===== config.mk =====
export PLATFORM = ihp-sg13g2
export DESIGN_NAME = countdown_timer_mux
export DESIGN_NICKNAME = d
export VERILOG_FILES = /design/src/rtl/countdown_timer_mux.sv
export SDC_FILE = /design/constraint.sdc
export NUM_CORES = 1
export LEC_CHECK = 0
export BUFFER_PORTS_ARGS = -buffer_cell sg13g2_buf_4
export CAP_MARGIN = 20
export CORE_MARGIN = 20
export CORE_UTILIZATION = 45
export DETAILED_ROUTE_END_ITERATION = 6
export GPL_TIMING_DRIVEN = 1
export SETUP_SLACK_MARGIN = 0.1
export SKIP_CTS_REPAIR_TIMING = 1
export SLEW_MARGIN = 20
export SYNTH_ARGS = -nofsm -noshare
export SYNTH_HDL_FRONTEND = slang
export SYNTH_SLANG_ARGS = --single-unit

===== constraint.sdc =====
create_clock -name clk -period 2.1 [get_ports clk]
set_clock_uncertainty 0.2 [all_clocks]
set_input_delay 0.315 -clock clk [delete_from_list [all_inputs] [get_ports clk]]
set_output_delay 0.315 -clock clk [all_outputs]
set_load 0.02 [all_outputs]

===== src/rtl/countdown_timer_mux.sv =====
// Multi-digit BCD countdown timer with pause/abort and a multiplexed 7-segment scan driver.
// Optional: define LEADING_ZERO_BLANK_EN to blank leading zero digits (digit 0 always shows).
module countdown_timer_mux #(
    parameter int unsigned NUM_DIGITS = 2,
    parameter int unsigned TICK_DIV   = 100000000,
    parameter int unsigned SCAN_DIV   = 50000
) (
    input  logic                    clk,
    input  logic                    rst_n,
    input  logic                    start,
    input  logic                    pause_req,
    input  logic                    abort,
    input  logic [4*NUM_DIGITS-1:0] load_bcd,
    output logic                    counting,
    output logic                    paused,
    output logic                    done,
    output logic                    aborted,
    output logic [4*NUM_DIGITS-1:0] value_bcd,
    output logic [7:0]              seg,
    output logic [NUM_DIGITS-1:0]   digit_sel
);

    localparam int unsigned VW = 4 * NUM_DIGITS;
    localparam int unsigned TW = $clog2(TICK_DIV);
    localparam int unsigned SW = $clog2(SCAN_DIV);
    localparam int unsigned IW = (NUM_DIGITS > 1) ? $clog2(NUM_DIGITS) : 1;

    localparam logic [1:0] StIdle  = 2'd0;
    localparam logic [1:0] StRun   = 2'd1;
    localparam logic [1:0] StPause = 2'd2;

    logic [1:0]            state_q, state_d;
    logic [TW-1:0]         tick_q, tick_d;
    logic [VW-1:0]         value_q, value_d;
    logic                  counting_q, paused_q, done_q, done_d, aborted_q, aborted_d;
    logic [SW-1:0]         scan_q;
    logic [IW-1:0]         index_q;
    logic [7:0]            seg_q, cur_pat;
    logic [NUM_DIGITS-1:0] sel_q, cur_sel;
    logic [VW-1:0]         clamped, decremented;
    logic [3:0]            nib, ld_nib;
    logic                  borrow;
    logic                  scan_wrap;

    function automatic logic [7:0] seg_pattern(input logic [3:0] d);
        case (d)
            4'd0:    seg_pattern = 8'h3F;
            4'd1:    seg_pattern = 8'h06;
            4'd2:    seg_pattern = 8'h5B;
            4'd3:    seg_pattern = 8'h4F;
            4'd4:    seg_pattern = 8'h66;
            4'd5:    seg_pattern = 8'h6D;
            4'd6:    seg_pattern = 8'h7D;
            4'd7:    seg_pattern = 8'h07;
            4'd8:    seg_pattern = 8'h7F;
            4'd9:    seg_pattern = 8'h6F;
            default: seg_pattern = 8'h00;
        endcase
    endfunction

    // Per-digit load clamp and ripple-borrow BCD decrement.
    always_comb begin
        clamped     = '0;
        decremented = '0;
        nib         = '0;
        ld_nib      = '0;
        borrow      = 1'b1;
        for (int i = 0; i < NUM_DIGITS; i++) begin
            nib    = value_q[4*i +: 4];
            ld_nib = load_bcd[4*i +: 4];
            clamped[4*i +: 4] = (ld_nib > 4'd9) ? 4'd9 : ld_nib;
            if (borrow) begin
                if (nib == 4'd0) begin
                    decremented[4*i +: 4] = 4'd9;
                end else begin
                    decremented[4*i +: 4] = nib - 4'd1;
                    borrow = 1'b0;
                end
            end else begin
                decremented[4*i +: 4] = nib;
            end
        end
    end

    always_comb begin
        state_d   = state_q;
        tick_d    = tick_q;
        value_d   = value_q;
        done_d    = 1'b0;
        aborted_d = 1'b0;
        case (state_q)
            StIdle: begin
                if (start) begin
                    value_d = clamped;
                    tick_d  = '0;
                    state_d = StRun;
                end
            end
            StRun: begin
                if (abort) begin
                    aborted_d = 1'b1;
                    tick_d    = '0;
                    state_d   = StIdle;
                end else if (pause_req) begin
                    state_d = StPause;
                end else if (tick_q == TW'(TICK_DIV - 1)) begin
                    tick_d = '0;
                    if (value_q == '0) begin
                        done_d  = 1'b1;
                        state_d = StIdle;
                    end else begin
                        value_d = decremented;
                    end
                end else begin
                    tick_d = tick_q + 1'b1;
                end
            end
            StPause: begin
                if (abort) begin
                    aborted_d = 1'b1;
                    tick_d    = '0;
                    state_d   = StIdle;
                end else if (pause_req) begin
                    state_d = StRun;
                end
            end
            default: state_d = StIdle;
        endcase
    end

    always_ff @(posedge clk or negedge rst_n) begin
        if (!rst_n) begin
            state_q    <= StIdle;
            tick_q     <= '0;
            value_q    <= '0;
            counting_q <= 1'b0;
            paused_q   <= 1'b0;
            done_q     <= 1'b0;
            aborted_q  <= 1'b0;
        end else begin
            state_q    <= state_d;
            tick_q     <= tick_d;
            value_q    <= value_d;
            counting_q <= (state_d != StIdle);
            paused_q   <= (state_d == StPause);
            done_q     <= done_d;
            aborted_q  <= aborted_d;
        end
    end

`ifdef LEADING_ZERO_BLANK_EN
    logic [NUM_DIGITS-1:0] blank;
    logic                  upper_zero;
`endif

    // Pattern for the digit currently indexed; latched into seg on slot wrap.
    always_comb begin
        cur_pat = 8'h00;
        cur_sel = '0;
`ifdef LEADING_ZERO_BLANK_EN
        blank      = '0;
        upper_zero = 1'b1;
        for (int i = NUM_DIGITS - 1; i > 0; i--) begin
            upper_zero = upper_zero && (value_q[4*i +: 4] == 4'd0);
            blank[i]   = upper_zero;
        end
`endif
        for (int i = 0; i < NUM_DIGITS; i++) begin
            if (index_q == IW'(i)) begin
                cur_sel[i] = 1'b1;
                cur_pat    = seg_pattern(value_q[4*i +: 4]);
`ifdef LEADING_ZERO_BLANK_EN
                if (blank[i]) cur_pat = 8'h00;
`endif
            end
        end
    end

    assign scan_wrap = (scan_q == SW'(SCAN_DIV - 1));

    always_ff @(posedge clk or negedge rst_n) begin
        if (!rst_n) begin
            scan_q  <= '0;
            index_q <= '0;
            seg_q   <= 8'h00;
            sel_q   <= NUM_DIGITS'(1);
        end else if (scan_wrap) begin
            scan_q  <= '0;
            index_q <= (index_q == IW'(NUM_DIGITS - 1)) ? '0 : index_q + 1'b1;
            seg_q   <= cur_pat;
            sel_q   <= cur_sel;
        end else begin
            scan_q <= scan_q + 1'b1;
        end
    end

    assign counting  = counting_q;
    assign paused    = paused_q;
    assign done      = done_q;
    assign aborted   = aborted_q;
    assign value_bcd = value_q;
    assign seg       = seg_q;
    assign digit_sel = sel_q;

endmodule


; Word level (Yosys, flattened, before mapping)
; Memories as Yosys holds them, arrays and structs flattened.
; Index checks and enable logic that the tools add are counted.
[classes]
n_addsub = 5
order_cmp = 2
eq_ne = 13
muxes = 38
n_reduce_logical = 11
[ops]
columns = op, count
row1 = $mux W27, 5
row2 = $pmux W27 S3, 1
row3 = $mux W8, 6
row4 = $add A27 B1 Y27 const B, 1
row5 = $eq A27 B27 Y1 const B, 1
row6 = $mux W4, 5
row7 = $add A16 B1 Y16 const B, 1
row8 = $eq A16 B16 Y1 const B, 1
row9 = $mux W16, 1
row10 = $pmux W8 S2, 1
row11 = $mux W2, 7
row12 = $ne A2 B2 Y1 const B, 7
row13 = $mux W1, 11
row14 = $gt A4 B4 Y1 const B, 2
row15 = $logic_not A4 Y1, 2
row16 = $logic_not A8 Y1, 1
row17 = $sub A4 B1 Y4 const B, 2
row18 = $reduce_and A7 Y1, 1
row19 = $pmux W2 S3, 1
row20 = $reduce_and A6 Y1, 1
row21 = $eq A2 B2 Y1 const B, 2
row22 = $reduce_and A4 Y1, 1
row23 = $reduce_bool A2 Y1, 2
row24 = $ne A3 B3 Y1 const B, 1
row25 = other kinds (5), 5
[word_totals]
regBits = 68
mem_bits_ro = 224
inputBits = 13
out_inout_bits = 22
elab_cells = 83
mem_count = 2
[mem_list]
columns = memory, words, word_bits, read_ports, rd_clocked_by_memory_dff, write_ports, line
row1 = (no name shown), 16, 7, 1, 0, 0, 46  ; case (d)
row2 = (no name shown), 16, 7, 1, 0, 0, 46

; Depth between registers and ports, before layout
; Gate-level depths: netlist of the first run.
[depth]
ltp_word = 8
depth_mapped = 9
mapped_depth_nobuf = 6

; Worst setup path before layout of the first run
; No wires, ideal clock.
[synth_path]
path_kind = input to register
startpoint = input port pause_req
endpoint = register tick_q[15]
arrival_time_ns = 1.261
required_ns = 1.778
slack_ns = 0.518
cell_stages = 8
n_path_buf = 2
path_cell_list = buf_1 nor2b_1 o21ai_1 and2_1 buf_1 nand4_1 xor2_1 nor2_1
[synth_via]
elab_chain_len = 2
[synth_lines]
columns = element, line
row1 = from (decl), 11  ; input logic pause_req,
row2 = $ne A3 B3 Y1 (no line), -
row3 = $reduce_and A4 Y1 (no line), -
row4 = to (signal assigned), 142  ; tick_q <= tick_d;
row5 = to (decl), 33  ; logic [TW-1:0] tick_q, tick_d;
; No other way between the ends.
; A chain may end at the register's enable or synchronous reset.

; Worst setup path after layout of the first run
[layout_path]
startpoint = input port abort
endpoint = register tick_q[19]
[layout_via]
elab_chain_len = 2
elab_cells_between_ends = 5
classes_between = 2 x eq/ne / 2 x mux / 1 x reduce/logical
[layout_lines]
columns = element, line
row1 = from (decl), 12  ; input logic abort,
row2 = $ne A3 B3 Y1 (no line) (tied with other cells), -
row3 = $reduce_and A4 Y1 (no line) / $pmux W27 S3 (equally long branches), -
; Parallel ways exist; a longest one is shown, timed or not.

==> metrics.csv, run 1 <==
stage,metric,value,unit
global_routing,globalRoute.totalOverflow,0,
clocking,clk_pin_slew,0.03,ns
clocking,cts_buffers,17,
placed_design,dp_hpwl,8.92,mm
status,violations,fanout limit,
detailed_routing,metal4WireLength,284,um
detailed_routing,vias,3181,
layout,layout_common_cells,"dfrbpq_1, nor2_1, inv_1",
timing,setup_viol,0,
timing,worst_slack,0.250,ns
power_and_ir_drop,peakVddDrop,0.0162,V
global_routing,use_metal2,16.2,%
die,die_x,163,um
clocking,htreeDepth,4,
logic_synthesis,avgSynthCellArea,15.5,um2
detailed_routing,ant_nets,0,
timing,slew_headroom,84.9,%
die,row_count,31,
power_and_ir_drop,powerDensity,446,nW/um2
clocking,cts_tree,built,
layout,post-route-util,54.4,%
placed_design,post-place-ws,0.236,ns
layout,nNetsFinal,509,
layout,final_common_cell,dfrbpq_1,
logic_synthesis,syn_nets,448,
critical_path,crit_slowest_cell,nand4_1,
power_and_ir_drop,pwr-share-comb,18.1,%
die,tapCellCount,0,
timing,drv_fanout,1,
flow_run,cap_viol_max_count,0,
power_and_ir_drop,switchingPower,805,uW
timing,max_freq,540,MHz
placed_design,routabilityCongestion,0.476,
critical_path,critPathTopFamily,simple AND/OR/NAND/NOR gates,
detailed_routing,drc,0,
clocking,cts.sinks,66,
power_and_ir_drop,leakagePower,448,nW
critical_path,arrival,1.85,ns
critical_path,path_buf_inv,2,
die,coreArea,14300,um2
detailed_routing,drt_iter0_markers,142,
logic_synthesis,ys_ff_latch,66,
detailed_routing,routed_wl,11.5,mm
timing,worst_slew_pin_slew,0.379,ns
detailed_routing,routed_via_density,6.26,
critical_path,crit_path_cell_trace,dlygate4sd3_1 -> buf_4 -> nor2b_1 -> o21ai_1 -> nand4_1 -> nor3_1 -> xnor2_1 -> nor2_1,
critical_path,worst_setup_path_end_kind,flip-flop,
clocking,insertion_delay,0.33,ns
global_routing,grt_first_pass_wirelength,18.8,mm
logic_synthesis,syn_inst,435,
layout,fin_area,7770,um2
timing,hold_viol_final,0,
power_and_ir_drop,p_clk_share,27.6,%
timing,period_needed,1.85,ns
global_routing,globalRoutemetal3Util,9.21,%
die,start_util,47.3,%
detailed_routing,firstDrtPassIters,4,
power_and_ir_drop,p_seq_share,54.3,%
global_routing,grt_pass1_vias,3095,
logic_synthesis,yosysSeqAreaShare,47.8,%
status,status,"complete, but fails checks",
critical_path,critical-path-max-stage-delay,0.37,ns
power_and_ir_drop,swShare,23.2,%
timing,rsz0062_at_grt,false,
detailed_routing,routedWlPerCell,22.7,um
timing,finalMaxSlewViolations,0,
global_routing,grt_start_max_net_pins,17,
critical_path,worstPathRequired,2.10,ns
clocking,root_buffer,buf_4,
critical_path,cp-start-kind,primary input,
global_routing,top_usage_layer,Metal2,
placed_design,numPortBuffers,33,
logic_synthesis,syn_area,6760,um2
global_routing,gr-usage-metal4,0,%
layout,drive_gt1_share,11.6,%
timing,finalCritPeriodShare,88.1,%
global_routing,antenna_found_initial,0,
logic_synthesis,netlist-cell-type-count,32,
layout,areaGrowthSynthToFinish,15.0,%
critical_path,path_max_fanout,8,
die,floorplan.die.height,163,um
die,die_area,26400,um2
critical_path,crit_type,primary input to flip-flop,
global_routing,track_usage,6.15,%
power_and_ir_drop,power.internal,2.66,mW
detailed_routing,drt-metal2-wl,6.52,mm
logic_synthesis,synth_warnings,1,
timing,finalSetupTns,0,ns
worst_hold_path,hold_path.class,primary input to flip-flop,
layout,diodes,0,
die,ios,35,
detailed_routing,wl_metal3,4.72,mm
placed_design,post_dp_cell_area,7230,um2
clocking,cts_buffer_depth,2,
==> final cells by class <==
| class | count | area (um2) |
|---|---|---|
| Tie cell | 1 | 7.26 |
| Fill cell | 798 | 6510 |
| Multi-Input combinational cell | 313 | 3130 |
| Timing Repair Buffer | 70 | 786 |
| Clock buffer | 17 | 392 |
| Inverter | 27 | 147 |
| Clock inverter | 14 | 76.2 |
| Sequential cell | 66 | 3230 |
==> cells by family (layout without fill, tap and decap cells) <==
| logic type | Yosys count | after routing | synth area share [%] |
|---|---|---|---|
| buffers and inverters | 55 | 128 | 5.72 |
| multiplexers | 9 | 9 | 2.42 |
| AND/OR/NAND/NOR | 195 | 195 | 25.7 |
| other | 1 | 1 | 0.107 |
| AO/OA/AOI/OAI | 77 | 77 | 11.3 |
| XOR/XNOR | 32 | 32 | 6.87 |
| flip-flops | 66 | 66 | 47.8 |
==> synth_stat cells (all sizes together) <==
cell / count / share of area, %
dfrbpq: 66 / 48
nor2: 58 / 6.3
nand2: 36 / 4.0
o21ai: 36 / 4.8
buf: 28 / 3.5
inv: 27 / 2.2
nor3: 23 / 3.1
nand4: 20 / 3.2
xnor2: 20 / 4.3
a21oi: 18 / 2.4
a21o: 14 / 2.6
nand3: 14 / 1.9
xor2: 12 / 2.6
a22oi: 9 / 1.4
mux2: 9 / 2.4
nor2b: 9 / 1.2
nor4: 8 / 1.8
and2: 7 / 0.94
nand2b: 7 / 0.94
nand3b: 3 / 0.56
or2: 3 / 0.40
and4: 2 / 0.46
or3: 2 / 0.38
or4: 2 / 0.43
and3: 1 / 0.19
tielo: 1 / 0.11
==> routing by layer <==
layer / share of wire [%] / vias up
Metal1: - / 1666
Metal2: 57 / 1454
Metal3: 41 / 61
Metal4: 2.5 / 0
Metal5: 0 / -
==> worst reg2reg max path, stage delays in order, from the launching register on <==
cell	delay (ns)
dfrbpq_1	0.20
or4_1	0.22
nor4_2	0.23
and4_2	0.24
a21oi_1	0.20
buf_1	0.17
o21ai_1	0.12
o21ai_1	0.06
==> power by group through the flow <==
stage / clock (mW) / combinational, mW / sequential (mW)
CTS: 0.975 / 0.623 / 1.88
detailed placement: 0 / 0.620 / 1.90
floorplan: 0 / 0.413 / 1.89
global placement: 0 / 0.611 / 1.90
global route: 1.03 / 0.698 / 1.89
finish: 0.956 / 0.626 / 1.88
==> metrics by stage <==
step           power, mW  instances  hold slack (ns)
4_1_cts             3.48        503          -0.0594
3_3_place_gp        2.51        472           0.0712
6_report            3.47        508           0.0291
2_1_floorplan       2.31        435           0.0605
5_1_grt             3.62        508           0.0171
3_5_place_dp        2.52        472           0.0726
==> path summary, 6_finish.rpt <==
check                                        from                  endpoint  slack [ns]  depth (start not counted)
setup / recovery                            abort    tick_q[19]$_DFFE_PN0P_        0.25                          8
hold / removal                          pause_req      state_q[0]$_DFF_PN0_        0.03                          3
setup reg to reg           tick_q[11]$_DFFE_PN0P_  value_bcd[4]$_DFFE_PN0P_        0.34                          7
hold reg to reg               scan_q[3]$_DFF_PN0_       scan_q[3]$_DFF_PN0_        0.08                          1
max in group asynchronous                   rst_n            done$_DFF_PN0_        0.81                          4
min in group asynchronous                   rst_n       scan_q[2]$_DFF_PN0_        0.36                          2
==> state kept, by name, indices dropped and copies added (netlist names) <==
register / count
tick_q: 27
done: 1
seg: 7
aborted: 1
digit_sel: 2
value_bcd: 8
scan_q: 16
paused: 1
counting: 1
state_q: 1
index_q: 1
(Power assumes the default switching activity.)
==> inputs of run 2 (changes only) <==
- CELL_PAD_IN_SITES_DETAIL_PLACEMENT: unset -> 0
- CELL_PAD_IN_SITES_GLOBAL_PLACEMENT: unset -> 1
- PLACE_DENSITY_LB_ADDON: unset -> 0.05
==> metrics.csv, run 2 (same netlist as run 1, synthesis figures left out) <==
stage,metric,value,unit
global_routing,globalRoute.totalOverflow,0,
clocking,root_buffer,buf_4,
layout,final_common_cell,dfrbpq_1,
clocking,cts_buffer_depth,2,
placed_design,post-place-ws,0.289,ns
detailed_routing,routed_via_density,6.09,
global_routing,gr-usage-metal4,0,%
detailed_routing,routedWlPerCell,22.8,um
global_routing,grt_first_pass_wirelength,19.5,mm
layout,nNetsFinal,512,
detailed_routing,wl_metal3,5.04,mm
clocking,cts_buffers,17,
layout,largest_register,tick_q,
worst_hold_path,hold_path.class,primary input to flip-flop,
timing,max_freq,547,MHz
timing,slew_headroom,80.5,%
timing,finalCritPeriodShare,87.0,%
detailed_routing,vias,3110,
power_and_ir_drop,powerDensity,447,nW/um2
global_routing,grt_start_max_net_pins,17,
clocking,cts.sinks,66,
detailed_routing,ant_nets,0,
worst_hold_path,min_to,state_q[0]$_DFF_PN0_,
critical_path,crit_type,flip-flop to flip-flop,
layout,largest_register_ffs,27,
timing,hold_viol_final,0,
critical_path,reg2reg_setup_slack,0.27,ns
worst_hold_path,min_from,pause_req,
global_routing,antenna_found_initial,0,
placed_design,dp_hpwl,8.84,mm
layout,layout_common_cells,"dfrbpq_1, nor2_1, inv_1",
detailed_routing,drc,0,
detailed_routing,routed_wl,11.6,mm
critical_path,r2r-end,tick_q[19]$_DFFE_PN0P_,
power_and_ir_drop,peakVddDrop,0.00723,V
critical_path,worst_setup_path_end_kind,flip-flop,
timing,worst_slack,0.273,ns
timing,worst_slew_pin_slew,0.489,ns
die,tapCellCount,0,
global_routing,track_usage,6.43,%
die,ios,35,
global_routing,grt_pass1_vias,3204,
global_routing,globalRoutemetal3Util,9.94,%
timing,whs,0.0260,ns
clocking,htreeDepth,4,
timing,rsz0062_at_grt,false,
placed_design,routabilityCongestion,0.490,
die,start_util,47.3,%
critical_path,r2r-start,tick_q[3]$_DFFE_PN0P_,
timing,period_needed,1.83,ns
die,die_area,26400,um2
global_routing,top_usage_layer,Metal2,
status,status,"complete, but fails checks",
critical_path,reg2reg_depth,6,
power_and_ir_drop,leakagePower,442,nW
detailed_routing,firstDrtPassIters,4,
critical_path,worstPathRequired,2.11,ns
power_and_ir_drop,finalPower,3.49,mW
timing,setup_viol,0,
timing,finalMaxSlewViolations,0,
timing,drv_fanout,1,
layout,fin_area,7800,um2
placed_design,post_dp_cell_area,7270,um2
clocking,cts_tree,built,
flow_run,cap_viol_max_count,0,
detailed_routing,drt-metal2-wl,6.40,mm
die,floorplan.die.height,163,um
global_routing,use_metal2,16.6,%
detailed_routing,drt_iter0_markers,153,
die,row_count,31,
layout,drive_gt1_share,11.7,%
critical_path,arrival,1.84,ns
critical_path,path_max_fanout,8,
clocking,clk_pin_slew,0.03,ns
placed_design,numPortBuffers,33,
layout,areaGrowthSynthToFinish,15.4,%
die,coreArea,14300,um2
clocking,insertion_delay,0.33,ns
worst_hold_path,hold_depth,3,
layout,diodes,0,
detailed_routing,metal4WireLength,172,um
timing,finalSetupTns,0,ns
critical_path,cp-start-kind,flip-flop,
die,die_x,163,um
status,violations,fanout limit,
run 2: report_power, final:
part | internal [mW] | switching (mW)
Clock | 0.593 | 0.377
Combinational | 0.262 | 0.381
Sequential | 1.81 | 0.0638
run 2: layout make-up:
type	instances	area (um2)
fill	813	6480
multi-input combinational	313	3130
sequential	66	3230
clock buffer	17	392
tie	1	7.26
timing repair buffer	73	815
inverter	27	147
clock inverter	14	76.2
run 2: through the flow:
step | util (%) | cells
after CTS | 54.2 | 507
after detailed placement | 50.9 | 476
after global routing | 54.6 | 511
final | 54.6 | 511
after floorplan | - | 435
after global placement | 50.9 | 476
run 2: worst max path at each step:
stage                               start                     end  cells after the start
detailed placement  tick_q[3]$_DFFE_PN0P_  tick_q[19]$_DFFE_PN0P_                      6
finish              tick_q[3]$_DFFE_PN0P_  tick_q[19]$_DFFE_PN0P_                      6
global route        tick_q[3]$_DFFE_PN0P_  tick_q[19]$_DFFE_PN0P_                      6
CTS                 tick_q[3]$_DFFE_PN0P_  tick_q[19]$_DFFE_PN0P_                      6
floorplan                       pause_req  tick_q[15]$_DFFE_PN0P_                      8
global placement    tick_q[5]$_DFFE_PN0P_  tick_q[19]$_DFFE_PN0P_                      6
run 2: routing by layer:
| metal | vias to the layer above | share of wire [%] |
|---|---|---|
| Metal4 | 4 | 1.5 |
| Metal5 | - | 0.15 |
| Metal1 | 1663 | - |
| Metal3 | 44 | 43 |
| Metal2 | 1399 | 55 |
run 2: critical path: stages, from the launching register on:
cell,delay [ns]
dfrbpq_1,0.22
nand4_1,0.24
nor4_2,0.38
nand4_1,0.34
nor3_1,0.17
xnor2_1,0.12
nor2_1,0.04
